===== src/rtl/hazard_unit.sv =====
// Stall/flush control for a 5-stage MIPS pipeline: Tuse/Tnew data hazards plus mult/div busy.
// Optional stall counter is built only when HAZARD_STALL_STATS_EN is defined.
module hazard_unit #(
    parameter int unsigned TW          = 2,
    parameter int unsigned MULT_CYCLES = 5,
    parameter int unsigned DIV_CYCLES  = 10
) (
    input  logic          clk,
    input  logic          reset,
    input  logic [31:0]   instr_D,
    input  logic [4:0]    rs_D,
    input  logic [4:0]    rt_D,
    input  logic [TW-1:0] Tnew_E,
    input  logic [TW-1:0] Tnew_M,
    input  logic [4:0]    WAG_E,
    input  logic [4:0]    WAG_M,
    input  logic          RegWrite_E,
    input  logic          RegWrite_M,
    input  logic          md_start_E,
    input  logic          md_is_div_E,
    input  logic          stats_clr,
    output logic          stall,
    output logic          flush_E,
    output logic          md_busy,
    output logic [15:0]   stall_cnt
);

    typedef enum logic {StIdle, StBusy} md_state_e;

    logic [5:0]    w_op;
    logic [5:0]    w_funct;
    logic [4:0]    w_rt_field;
    logic          w_rtype;
    logic          w_rs_use;
    logic          w_rt_use;
    logic [1:0]    w_tuse_rs;
    logic [1:0]    w_tuse_rt;
    logic          w_md_class;
    logic [TW-1:0] w_tuse_rs_tw;
    logic [TW-1:0] w_tuse_rt_tw;
    logic          w_data_stall;
    logic          w_md_stall;

    md_state_e     r_state;
    md_state_e     w_state_next;
    logic [7:0]    r_md_cnt;
    logic [7:0]    w_md_cnt_next;

    assign w_op       = instr_D[31:26];
    assign w_funct    = instr_D[5:0];
    assign w_rt_field = instr_D[20:16];
    // An all-zero word is a nop and must not decode as sll.
    assign w_rtype    = (w_op == 6'h00) && (instr_D != 32'h0);

    always_comb begin
        w_rs_use   = 1'b0;
        w_rt_use   = 1'b0;
        w_tuse_rs  = 2'd0;
        w_tuse_rt  = 2'd0;
        w_md_class = 1'b0;
        if (w_rtype) begin
            case (w_funct)
                6'h00, 6'h02, 6'h03: begin
                    w_rt_use = 1'b1; w_tuse_rt = 2'd1;
                end
                6'h04, 6'h06, 6'h07, 6'h21, 6'h23, 6'h25, 6'h2A: begin
                    w_rs_use = 1'b1; w_tuse_rs = 2'd1;
                    w_rt_use = 1'b1; w_tuse_rt = 2'd1;
                end
                6'h08, 6'h09: begin
                    w_rs_use = 1'b1; w_tuse_rs = 2'd0;
                end
                6'h10, 6'h12: w_md_class = 1'b1;
                6'h11, 6'h13: begin
                    w_rs_use = 1'b1; w_tuse_rs = 2'd1; w_md_class = 1'b1;
                end
                6'h18, 6'h19, 6'h1A, 6'h1B: begin
                    w_rs_use = 1'b1; w_tuse_rs = 2'd1;
                    w_rt_use = 1'b1; w_tuse_rt = 2'd1;
                    w_md_class = 1'b1;
                end
                default: ;
            endcase
        end else begin
            case (w_op)
                6'h04, 6'h05: begin
                    w_rs_use = 1'b1; w_tuse_rs = 2'd0;
                    w_rt_use = 1'b1; w_tuse_rt = 2'd0;
                end
                6'h06, 6'h07: begin
                    w_rs_use = 1'b1; w_tuse_rs = 2'd0;
                end
                6'h01: w_rs_use = (w_rt_field == 5'd0) || (w_rt_field == 5'd1);
                6'h0A, 6'h0D, 6'h20, 6'h21, 6'h23, 6'h24, 6'h25: begin
                    w_rs_use = 1'b1; w_tuse_rs = 2'd1;
                end
                6'h28, 6'h29, 6'h2B: begin
                    w_rs_use = 1'b1; w_tuse_rs = 2'd1;
                    w_rt_use = 1'b1; w_tuse_rt = 2'd2;
                end
                default: ;
            endcase
        end
    end

    assign w_tuse_rs_tw = TW'(w_tuse_rs);
    assign w_tuse_rt_tw = TW'(w_tuse_rt);

    assign w_data_stall =
        (w_rs_use && rs_D != 5'd0 && rs_D == WAG_E && RegWrite_E && w_tuse_rs_tw < Tnew_E) ||
        (w_rs_use && rs_D != 5'd0 && rs_D == WAG_M && RegWrite_M && w_tuse_rs_tw < Tnew_M) ||
        (w_rt_use && rt_D != 5'd0 && rt_D == WAG_E && RegWrite_E && w_tuse_rt_tw < Tnew_E) ||
        (w_rt_use && rt_D != 5'd0 && rt_D == WAG_M && RegWrite_M && w_tuse_rt_tw < Tnew_M);

    always_ff @(posedge clk or posedge reset) begin
        if (reset) begin
            r_state  <= StIdle;
            r_md_cnt <= 8'd0;
        end else begin
            r_state  <= w_state_next;
            r_md_cnt <= w_md_cnt_next;
        end
    end

    always_comb begin
        w_state_next  = r_state;
        w_md_cnt_next = r_md_cnt;
        case (r_state)
            StIdle: begin
                if (md_start_E) begin
                    w_state_next  = StBusy;
                    w_md_cnt_next = md_is_div_E ? 8'(DIV_CYCLES) : 8'(MULT_CYCLES);
                end
            end
            StBusy: begin
                if (r_md_cnt == 8'd1) begin
                    w_state_next  = StIdle;
                    w_md_cnt_next = 8'd0;
                end else begin
                    w_md_cnt_next = r_md_cnt - 8'd1;
                end
            end
            default: begin
                w_state_next  = StIdle;
                w_md_cnt_next = 8'd0;
            end
        endcase
    end

    always_comb begin
        md_busy = (r_state == StBusy);
    end

    assign w_md_stall = w_md_class && (md_busy || md_start_E);
    assign stall      = w_data_stall || w_md_stall;
    assign flush_E    = stall;

`ifdef HAZARD_STALL_STATS_EN
    logic [15:0] r_stall_cnt;

    always_ff @(posedge clk or posedge reset) begin
        if (reset) begin
            r_stall_cnt <= 16'd0;
        end else if (stats_clr) begin
            r_stall_cnt <= 16'd0;
        end else if (stall && r_stall_cnt != 16'hFFFF) begin
            r_stall_cnt <= r_stall_cnt + 16'd1;
        end
    end

    assign stall_cnt = r_stall_cnt;
`else
    logic w_unused_stats_clr;

    assign w_unused_stats_clr = stats_clr;
    assign stall_cnt          = 16'd0;
`endif

endmodule

===== config.mk =====
export PLATFORM = asap7
export DESIGN_NAME = hazard_unit
export DESIGN_NICKNAME = d
export VERILOG_FILES = /design/src/rtl/hazard_unit.sv
export SDC_FILE = /design/constraint.sdc
export NUM_CORES = 1
export LEC_CHECK = 0
export BUFFER_PORTS_ARGS = -buffer_cell BUFx2_ASAP7_75t_R
export CORE_AREA = 0.8 0.8 8.4 8.6
export CORNER = BC
export CTS_BUF_LIST = BUFx8_ASAP7_75t_R
export CTS_CLUSTER_DIAMETER = 15
export CTS_CLUSTER_SIZE = 40
export DETAILED_ROUTE_END_ITERATION = 16
export DIE_AREA = 0 0 9.2 9.4
export SLEW_MARGIN = 15
export SYNTH_ARGS = -nofsm -noshare
export SYNTH_HDL_FRONTEND = slang
export SYNTH_SLANG_ARGS = --single-unit
export TNS_END_PERCENT = 5

===== constraint.sdc =====
# times in ps, capacitances in fF
create_clock -name clk -period 240 [get_ports clk]
set_input_delay 12 -clock clk [delete_from_list [all_inputs] [get_ports clk]]
set_output_delay 12 -clock clk [all_outputs]
set_load 2 [all_outputs]

Word level (Yosys, flattened, before mapping) --
Cells that the tools add are included.
Storage, ports and cells: register bits 9, output and inout bits 19, logic and storage cells 106
Operators by class: add/sub/neg operators 1, $lt $le $gt $ge 4, eq/ne operators 41, muxes and demuxes 21, bitwise gates (word level) 1, reduce and logical (&&, ||, !) cells 36
Operators by type and width (count):
- $eq A6 B6 Y1 const B | 12
- $eq A6 B5 Y1 const B | 8
- $eq A6 B3 Y1 const B | 7
- $reduce_bool A32 Y1 | 1
- $reduce_or A14 Y1 | 2
- $eq A6 B4 Y1 const B | 4
- $eq A5 B5 Y1 | 4
- $logic_and A1 B1 Y1 | 16
- $mux W8 | 2
- $pmux W8 S2 | 1
- $reduce_or A15 Y1 | 1
- $reduce_or A13 Y1 | 1
- $eq A6 B2 Y1 const B | 2
- $logic_not A6 Y1 | 2
- $mux W1 | 12
- $reduce_bool A5 Y1 | 2
- $reduce_or A10 Y1 | 1
- $eq A8 B1 Y1 const B | 1
- $lt A2 B2 Y1 | 4
- $reduce_or A8 Y1 | 1
- $sub A8 B1 Y8 const B | 1
- $eq A6 B1 Y1 const B | 1
- $logic_or A1 B1 Y1 | 6
- $mux W2 | 3
- 8 further kinds | 9

Longest topological paths before layout --
Gate-level depths: netlist of run 1.
depth after elaboration 12, mapped depth 9, mapped depth without buffers 8

Least setup slack after synthesis of run 1 --
OpenSTA, ideal clock, no wires.
path kind input-to-output, from input port instr_D[20], to output port stall, arrival time 216.2 ps, data required time 228.0 ps, setup slack 11.8 ps, cell stages on the path 9, path buffers 1, cell sequence OR4x1 OR5x1 OR3x1 AND2x2 AO221x1 AND4x1 OA21x2 OR4x1 BUFx2
Between the ends: cells in the longest elaborated chain, start to end 12
RTL lines:
- from (decl) | RTL line 10 | input logic [31:0] instr_D,
- $eq A5 B1 Y1 or $logic_not A5 Y1 (tied branches) | RTL line 93 | 6'h01: w_rs_use = (w_rt_field == 5'd0) || (w_rt_field == 5'd1);
- $logic_or A1 B1 Y1 | RTL line 93
- $pmux W1 S2 | RTL line 85 | case (w_op)
- $mux W1 | RTL line 61 | if (w_rtype) begin
- $logic_and A1 B1 Y1 | RTL line 110, 111
- $logic_and A1 B1 Y1 (on tied branches) (3 in series) | RTL line 110, 111
- $logic_or A1 B1 Y1 | RTL line 110 | (w_rs_use && rs_D != 5'd0 && rs_D == WAG_E && RegWrite_E && w_tuse_rs_tw < Tnew_E) ||
- $logic_or A1 B1 Y1 | RTL line 111 | (w_rs_use && rs_D != 5'd0 && rs_D == WAG_M && RegWrite_M && w_tuse_rs_tw < Tnew_M) ||
- $logic_or A1 B1 Y1 | RTL line 112 | (w_rt_use && rt_D != 5'd0 && rt_D == WAG_E && RegWrite_E && w_tuse_rt_tw < Tnew_E) ||
- $logic_or A1 B1 Y1 * | RTL line 155 | assign stall = w_data_stall || w_md_stall;
- to (decl) | RTL line 22 | output logic stall,
Mark *: on every way between the ends. The rest lies on a longest branch, timed or not.

Worst setup path in the final report of run 1 --
from input port instr_D[2], to output port stall
Between the ends: cells in the longest elaborated chain, start to end 12
RTL lines (RTL line):
- branches (longest 11 deep; another with $lt A2 B2 Y1)
- $logic_or A1 B1 Y1 * | 155
Every way passes the cells marked *.

==> results of run 1 <==
[cell families after synthesis]
kind of cell | synth area share [%]
xor+xnor | 18.2
buf+inv | 11.9
simple gates | 30.5
flops | 17.6
compound gates | 21.4
other cells | 0.450
[metal layers]
metal | part of all wire (%) | up-vias | wire length, microns | track usage (%)
M7 | 0 | - | 0 | 0
M2 | 40 | 909 | 175 | 14.2
M1 | - | 742 | - | -
M4 | 8.4 | 51 | 37 | 1.58
M5 | 8.0 | 0 | 35 | 3.47
M3 | 43 | 126 | 189 | 11.4
M6 | 0 | 0 | 0 | 0
[critical path, delay by kind of cell]
family,cells,cell delay (ps)
AND/OR/NAND/NOR,6,141
AO/OA/AOI/OAI,2,39
buffers and inverters,2,29
[state kept, by name, indices dropped and copies added (netlist names)]
name      flops
r_md_cnt      8
md_busy       1
[per-stage QoR]
| stage | setup TNS (ps) | setup slack, ps |
|---|---|---|
| after detailed placement | 0 | 2.22 |
| after global routing | -1.12 | -0.596 |
| after CTS | 0 | 1.69 |
| final | 0 | 5.25 |
| after floorplan | 0 | 11.8 |
| after global placement | 0 | 2.96 |
[what timing repair did]
action | in CTS | in global routing
gates resized for setup | 0 | 0
endpoints found under the hold margin | 10 | 0
setup buffers | 0 | 1
endpoints found under the setup margin | 0 | 2
hold buffers | 2 | 0
[layout by cell type (no fill, tap or decap), types with 8 or more instances in the layout]
master,n
AND4x1,8
AO21x1,9
OR3x1,13
INVx1,24
DFFASRHQNx1,9
XNOR2x2,21
TIEHIx1,9
BUFx2,66
BUFx3,10
TIELOx1,16
[power by group]
part	internal, mW	total [mW]	switching (mW)	leakage, nW
Clock	0.0573	0.0789	0.0216	0.473
Combinational	0.123	0.203	0.0801	14.6
Sequential	0.0967	0.129	0.0323	1.05
[path summary, 6_finish.rpt]
path / start / to / slack, ps / cells past startpoint
max: instr_D[2] / stall / 5 / 10
min: reset / r_md_cnt[6]$_DFFE_PP0P_ / 3 / 3
max reg2reg: md_busy$_DFF_PP0_ / r_md_cnt[7]$_DFFE_PP0P_ / 37 / 7
min reg2reg: r_md_cnt[7]$_DFFE_PP0P_ / r_md_cnt[7]$_DFFE_PP0P_ / 49 / 1
max in group asynchronous: reset / r_md_cnt[1]$_DFFE_PP0P_ / 227 / 3
min in group clk: md_start_E / r_md_cnt[1]$_DFFE_PP0P_ / 7 / 3
[area by class of cell]
cell class	count	area (sq um)	share of cell area, %
clock inverters	1	0.0437	0.162
multi-input cells	119	13.6	50.4
flip-flops and latches	9	3.41	12.6
clock buffers	3	0.525	1.94
repair buffers	76	5.69	21.1
tie cells	25	1.09	4.05
inverters	23	1.01	3.73
well taps	56	1.63	6.05
==> flow_summary.ini, run 1 <==
[clock_network]
root_buffer = BUFx8
cts_htree_levels = 1
clock_latency_ps = 32
numCtsBuffers = 3
clk_pin_slew_ps = 8
clock-sinks = 9
ctsLongestPathBuffers = 2
cts_tree = done

[critical_path]
max_stage_delay_ps = 37
crit_chain = BUFx2, OR3x1, OR5x1, OR3x1, AND2x2, AO221x1, AND4x1, OA21x2, OR4x1, BUFx2
cp_data_arrival_time_ps = 223
cp-end-kind = primary output
worstSetupPathType = in -> out
worstPathRequired_ps = 228
crit_path_max_fanout = 2
crit_path_top_delay_cell = OR5x1
start_kind = input port

[power]
ir_worst_vdd_mv = 3.09
finalPower_mw = 0.411
leakage_nw = 16.1
powerDensity_mw_per_mm2 = 15200

[timing]
hold-worst-slack_ps = 3.22
drv_slew = 0
setup_viol = 0
hold_viol = 0
slew_headroom_pct = 82.9
fin_crit_ps = 235
min_period_over_period_pct = 97.8
worstMarginPinSlew_ps = 54.9
rsz0062_at_grt = true
fmax_mhz = 4260
fin_worst_skew_ps = 0.547

[die]
dieArea_sq_um = 86.5
fp.dieH_microns = 9.40
io_pins = 82
core-area_sq_um = 57.2
die-width_microns = 9.20
rows = 28
start_util_pct = 34.0

[route]
drc = 0
wl_per_cell_microns = 1.40
drt_wl_total_microns = 438
initialDrtViolationCount = 6
dr_total_vias = 1828
drt-pass1-iter-count = 2
drtAntennaViolNets = 0
avgViaCountPerCell = 5.86

[final_layout]
area_growth_pct = 39.0
fill_cells = 351
final_util_pct = 47.2
layout.cells.non_filler = 312
antennaDiodeCount = 0
fin_nets = 320
stdcell_area_sq_um = 27.0
drive_gt1_share_pct = 48.0

[synthesis]
ys_types = 27
yosysMostFrequentCell = INVx1
netlist_top_cells_area = DFFASRHQNx1, XNOR2x2, BUFx2
synth-seq-area-share_pct = 17.6
ys_ff_latch = 9
synth_top_cell_by_area = DFFASRHQNx1
synthFlopType = DFFASRHQNx1
syn_area_sq_um = 19.4
synth.avg_cell_area_sq_um = 0.114
synth_cells = 171
yosysWarnings = 1
synth_top_area_share_pct = 17.6
synthTopCellsByCount = INVx1, XNOR2x2, BUFx2
synth-async-reset-ratio_pct = 100

[placement]
dp_cells = 305
port_buffers = 64
hpwl_microns = 384
place_congestion = 0.555
placed_area_sq_um = 26.2

[grt]
grt_pass1_vias = 1821
grt_pass1_wl_microns = 733
grt_remaining_overflow = 0
grt_start_max_net_pins = 10
grtUsageTotal_pct = 6.27

[status]
outcome = completed

[flow_run]
drv_cap = 0

[hold_path]
min-delay-path-class = in -> async
No activity file was read; power rests on OpenSTA's default activity.
==> inputs of run 2 (changes only) <==
--- a/config.mk
+++ b/config.mk
@@ -13,6 +13,7 @@
 export CTS_CLUSTER_SIZE = 40
 export DETAILED_ROUTE_END_ITERATION = 16
 export DIE_AREA = 0 0 9.2 9.4
+export PLACE_DENSITY_LB_ADDON = 0.1
 export SLEW_MARGIN = 15
 export SYNTH_ARGS = -nofsm -noshare
 export SYNTH_HDL_FRONTEND = slang
==> flow_summary.ini, run 2 (synthesis results as in run 1) <==
[status]
outcome = completed

[grt]
grt_pass1_wl_microns = 736
grt_remaining_overflow = 0
grt_util_m2_pct = 13.6
grt_start_max_net_pins = 10
use_m4_pct = 2.10
use_m3_pct = 12.6
grt-busiest-layer = M2
grt_pass1_vias = 1832
grtUsageTotal_pct = 6.40

[timing]
hold_viol = 0
min_period_over_period_pct = 96.5
hold-worst-slack_ps = 2.97
fin_worst_skew_ps = 0.840
rsz0062_at_grt = false
drv_slew = 0
worstMarginPinSlew_ps = 56.0
fin_crit_ps = 232
slew_headroom_pct = 82.5
setup_viol = 0
fmax_mhz = 4320
tns_ps = 0

[clock_network]
ctsLongestPathBuffers = 2
cts_tree = done
root_buffer = BUFx8
clock_latency_ps = 32
clock-sinks = 9
clk_pin_slew_ps = 8
numCtsBuffers = 3
cts_htree_levels = 1

[die]
core-area_sq_um = 57.2
rows = 28
io_pins = 82
dieArea_sq_um = 86.5
fp.dieH_microns = 9.40
die-width_microns = 9.20
start_util_pct = 34.0

[route]
initialDrtViolationCount = 17
drt_wl_total_microns = 444
wl_m4_microns = 39
drtAntennaViolNets = 0
avgViaCountPerCell = 5.68
m2_length_microns = 174
wl_per_cell_microns = 1.42
route.m3.wl_microns = 203
dr_total_vias = 1771
drt-pass1-iter-count = 2
drc = 0

[hold_path]
min-delay-path-class = in -> async

[critical_path]
crit_path_top_delay_cell = OR5x1
cp_data_arrival_time_ps = 220
ff2ff_setup_slack_ps = 38
crit_path_max_fanout = 6
crit_path_frequent_cell = BUFx3
cp-end-kind = primary output
worstSetupPathType = in -> out
worstPathRequired_ps = 228
max_stage_delay_ps = 34
crit_chain = BUFx2, BUFx3, INVx1, OR5x1, AO31x2, AO211x2, OA211x2, AO21x1, AND5x1, OR4x1, BUFx3
start_kind = input port

[flow_run]
drv_cap = 0

[placement]
port_buffers = 64
place_congestion = 0.543
hpwl_microns = 397

[power]
seq_power_share_pct = 31.2
comb_power_share_pct = 49.7
clockPowerShare_pct = 19.1
p_int_mw = 0.277
leakage_nw = 16.2
power.switching_mw = 0.136
sw_frac_of_total_pct = 32.9
powerDensity_mw_per_mm2 = 15300
ir_worst_vdd_mv = 3.11

[final_layout]
drive_gt1_share_pct = 48.0
fill_cells = 336
area_growth_pct = 39.2
largest_reg_flops = 8
final_common_cell = BUFx2
fin_nets = 320
final_util_pct = 47.3
antennaDiodeCount = 0
top_register = r_md_cnt
final_cell_mix = BUFx2, INVx1, XNOR2x2
## run 2: path summary, 6_finish.rpt
check                                        start                      end  depth (start not counted)
min                                          reset  r_md_cnt[4]$_DFFE_PP0P_                          3
min in group clk                        md_start_E  r_md_cnt[1]$_DFFE_PP0P_                          3
min reg2reg                r_md_cnt[7]$_DFFE_PP0P_  r_md_cnt[7]$_DFFE_PP0P_                          1
max in group asynchronous                    reset  r_md_cnt[2]$_DFFE_PP0P_                          3
max                                     instr_D[1]                    stall                         11
max reg2reg                      md_busy$_DFF_PP0_  r_md_cnt[7]$_DFFE_PP0P_                          7
## run 2: worst max-delay path, delay by kind of cell
kind / cells / cell delay (ps)
AND/OR/NAND/NOR: 3 / 79
AO/OA/AOI/OAI: 4 / 75
buffers and inverters: 4 / 51
## run 2: power by group through the flow
stage,logic [mW],clock network [mW],registers (mW)
6_report,0.205,0.0789,0.129
3_5_place_dp,0.204,0,0.130
5_1_grt,0.215,0.0839,0.132
3_3_place_gp,0.203,0,0.130
2_1_floorplan,0.171,0,0.119
4_1_cts,0.206,0.0804,0.129
## run 2: timing repair
action | 4_1_cts | 5_1_grt
hold buffers | 2 | 0
setup buffers | 0 | 1
resized for setup | 0 | 2
setup endpoints to repair | 0 | 2
endpoints found under the hold margin | 10 | 0
## run 2: routing by layer
layer / part of all wire (%) / vias to the layer above
M7: 0 / -
M6: 0 / 0
M5: 6.1 / 0
M4: 8.8 / 45
M3: 46 / 106
M2: 39 / 878
M1: - / 742
## run 2: area by class of cell
type / instances / area (sq um) / area share, %
tie cells: 25 / 1.09 / 4.05
repair buffers: 76 / 5.72 / 21.1
multi-input cells: 119 / 13.6 / 50.3
inverters: 23 / 1.01 / 3.72
well taps: 56 / 1.63 / 6.04
clock buffers: 3 / 0.525 / 1.94
clock inverters: 1 / 0.0437 / 0.162
flip-flops and latches: 9 / 3.41 / 12.6
## run 2: stage by stage
step	worst slack (ps)	instances	power, mW	cell area (sq um)
2_1_floorplan	11.8	194	0.291	20.4
3_3_place_gp	3.96	305	0.333	26.2
3_5_place_dp	3.01	305	0.334	26.2
4_1_cts	2.42	311	0.415	26.9
5_1_grt	1.42	312	0.430	27.0
6_report	8.32	312	0.413	27.0
==> inputs of run 3 (changes only) <==
--- a/config.mk
+++ b/config.mk
@@ -13,6 +13,7 @@
 export CTS_CLUSTER_SIZE = 40
 export DETAILED_ROUTE_END_ITERATION = 16
 export DIE_AREA = 0 0 9.2 9.4
+export MAX_ROUTING_LAYER = M5
 export PLACE_DENSITY_LB_ADDON = 0.1
 export SLEW_MARGIN = 15
 export SYNTH_ARGS = -nofsm -noshare
==> flow_summary.ini, run 3 (synthesis results as in run 1) <==
[critical_path]
cp-end-kind = primary output
reg2reg_depth = 7
worstSetupPathType = in -> out
r2r-end = r_md_cnt[7]$_DFFE_PP0P_
setup.worst_path.start = instr_D[1]
cp_data_arrival_time_ps = 220
worstPathRequired_ps = 228
start_kind = input port
crit_path_max_fanout = 6
r2r_start = md_busy$_DFF_PP0_
ff2ff_setup_slack_ps = 39

[placement]
place_congestion = 0.571
port_buffers = 64
hpwl_microns = 388
placed_area_sq_um = 26.2

[die]
dieArea_sq_um = 86.5
io_pins = 82
fp.dieH_microns = 9.40
core-area_sq_um = 57.2
start_util_pct = 34.0
die-width_microns = 9.20
rows = 28

[final_layout]
multiInputGateArea_sq_um = 13.6
seq_area_sq_um = 3.41
top_register = r_md_cnt
area_growth_pct = 39.2
drive_gt1_share_pct = 48.0
stdcell_area_sq_um = 27.0
fill_cells = 336
largest_reg_flops = 8
fin_nets = 320
final_common_cell = BUFx2
antennaDiodeCount = 0
final_cell_mix = BUFx2, INVx1, XNOR2x2

[power]
clockPowerShare_pct = 19.1
power.switching_mw = 0.136
comb_power_share_pct = 49.7
sw_frac_of_total_pct = 33.0
leakage_nw = 16.2
seq_power_share_pct = 31.1
powerDensity_mw_per_mm2 = 15300
p_int_mw = 0.277
ir_worst_vdd_mv = 2.90

[timing]
setup_viol = 0
hold_viol = 0
tns_ps = 0
drv_slew = 0
rsz0062_at_grt = false
min_period_over_period_pct = 96.5
fin_worst_skew_ps = 0.647
fmax_mhz = 4320
fin_crit_ps = 232
worstMarginPinSlew_ps = 55.6
slew_headroom_pct = 82.6

[grt]
grt_pass1_wl_microns = 754
grt_pass1_vias = 1821
grt_remaining_overflow = 0
grtUsageTotal_pct = 8.30
grt_start_max_net_pins = 10

[flow_run]
drv_cap = 0

[clock_network]
numCtsBuffers = 3
clock_latency_ps = 32
cts_htree_levels = 1
ctsLongestPathBuffers = 2
root_buffer = BUFx8
cts_tree = done
clock-sinks = 9
clk_pin_slew_ps = 8

[route]
drc = 0
drt-pass1-iter-count = 2
wl_per_cell_microns = 1.41
drt_wl_total_microns = 441
initialDrtViolationCount = 17
avgViaCountPerCell = 5.75
dr_total_vias = 1795
drtAntennaViolNets = 0

[status]
outcome = completed

[hold_path]
min-delay-path-class = in -> async
[run 3: worst max-delay path, stage by stage]
cell and delay [ps]:
BUFx2 11, BUFx3 16, INVx1 8, OR5x1 34, AO31x2 15, AO211x2 19
OA211x2 26, AO21x1 15, AND5x1 16, OR4x1 29, BUFx3 16
[run 3: routing by layer]
| layer | wire length, microns | vias to the layer above | share of wire [%] | GRT usage (%) |
|---|---|---|---|---|
| M4 | 30 | 45 | 6.8 | 1.86 |
| M1 | - | 742 | - | - |
| M3 | 196 | 96 | 44 | 12.2 |
| M2 | 180 | 912 | 41 | 13.9 |
| M6 | 0 | 0 | 0 | - |
| M7 | 0 | - | 0 | - |
| M5 | 34 | 0 | 7.7 | 3.22 |
[run 3: how the worst max path moves through the flow]
stage / endpoint / slack (ps) / cells past startpoint
after floorplan: stall / 12 / 9
after global placement: flush_E / 4 / 10
after detailed placement: stall / 3 / 10
after CTS: stall / 2 / 10
after global routing: stall / 1 / 11
final: stall / 8 / 11
[run 3: cell type report]
| type | count | share of cell area [%] |
|---|---|---|
| clock inverter | 1 | 0.162 |
| tap | 56 | 6.04 |
| inverter | 23 | 3.72 |
| clock buffer | 3 | 1.94 |
| multi-input combinational | 119 | 50.3 |
| sequential | 9 | 12.6 |
| timing repair buffer | 76 | 21.1 |
| tie | 25 | 4.05 |
[run 3: power by group through the flow]
stage	combinational, mW	sequential, mW	clock, mW
floorplan	0.171	0.119	0
finish	0.206	0.129	0.0791
detailed placement	0.203	0.130	0
CTS	0.206	0.129	0.0803
global placement	0.203	0.130	0
global route	0.214	0.131	0.0832
[run 3: metrics by stage]
| step | utilization [%] | hold slack [ps] | power [mW] | std cells | worst slack [ps] |
|---|---|---|---|---|---|
| 4_1_cts | 47.1 | 4.42 | 0.415 | 311 | 2.24 |
| 3_3_place_gp | 45.8 | 24.3 | 0.333 | 305 | 3.93 |
| 2_1_floorplan | - | 9.14 | 0.291 | 194 | 11.8 |
| 3_5_place_dp | 45.8 | 25.0 | 0.333 | 305 | 2.72 |
| 6_report | 47.3 | 3.28 | 0.413 | 312 | 8.41 |
| 5_1_grt | 47.3 | 5.73 | 0.429 | 312 | 1.19 |
[run 3: repair_timing]
item | in CTS | in global routing
endpoints found under the hold margin | 10 | 0
setup buffers | 0 | 1
hold buffers | 2 | 0
setup endpoints to repair | 0 | 2
gates resized for setup | 0 | 2
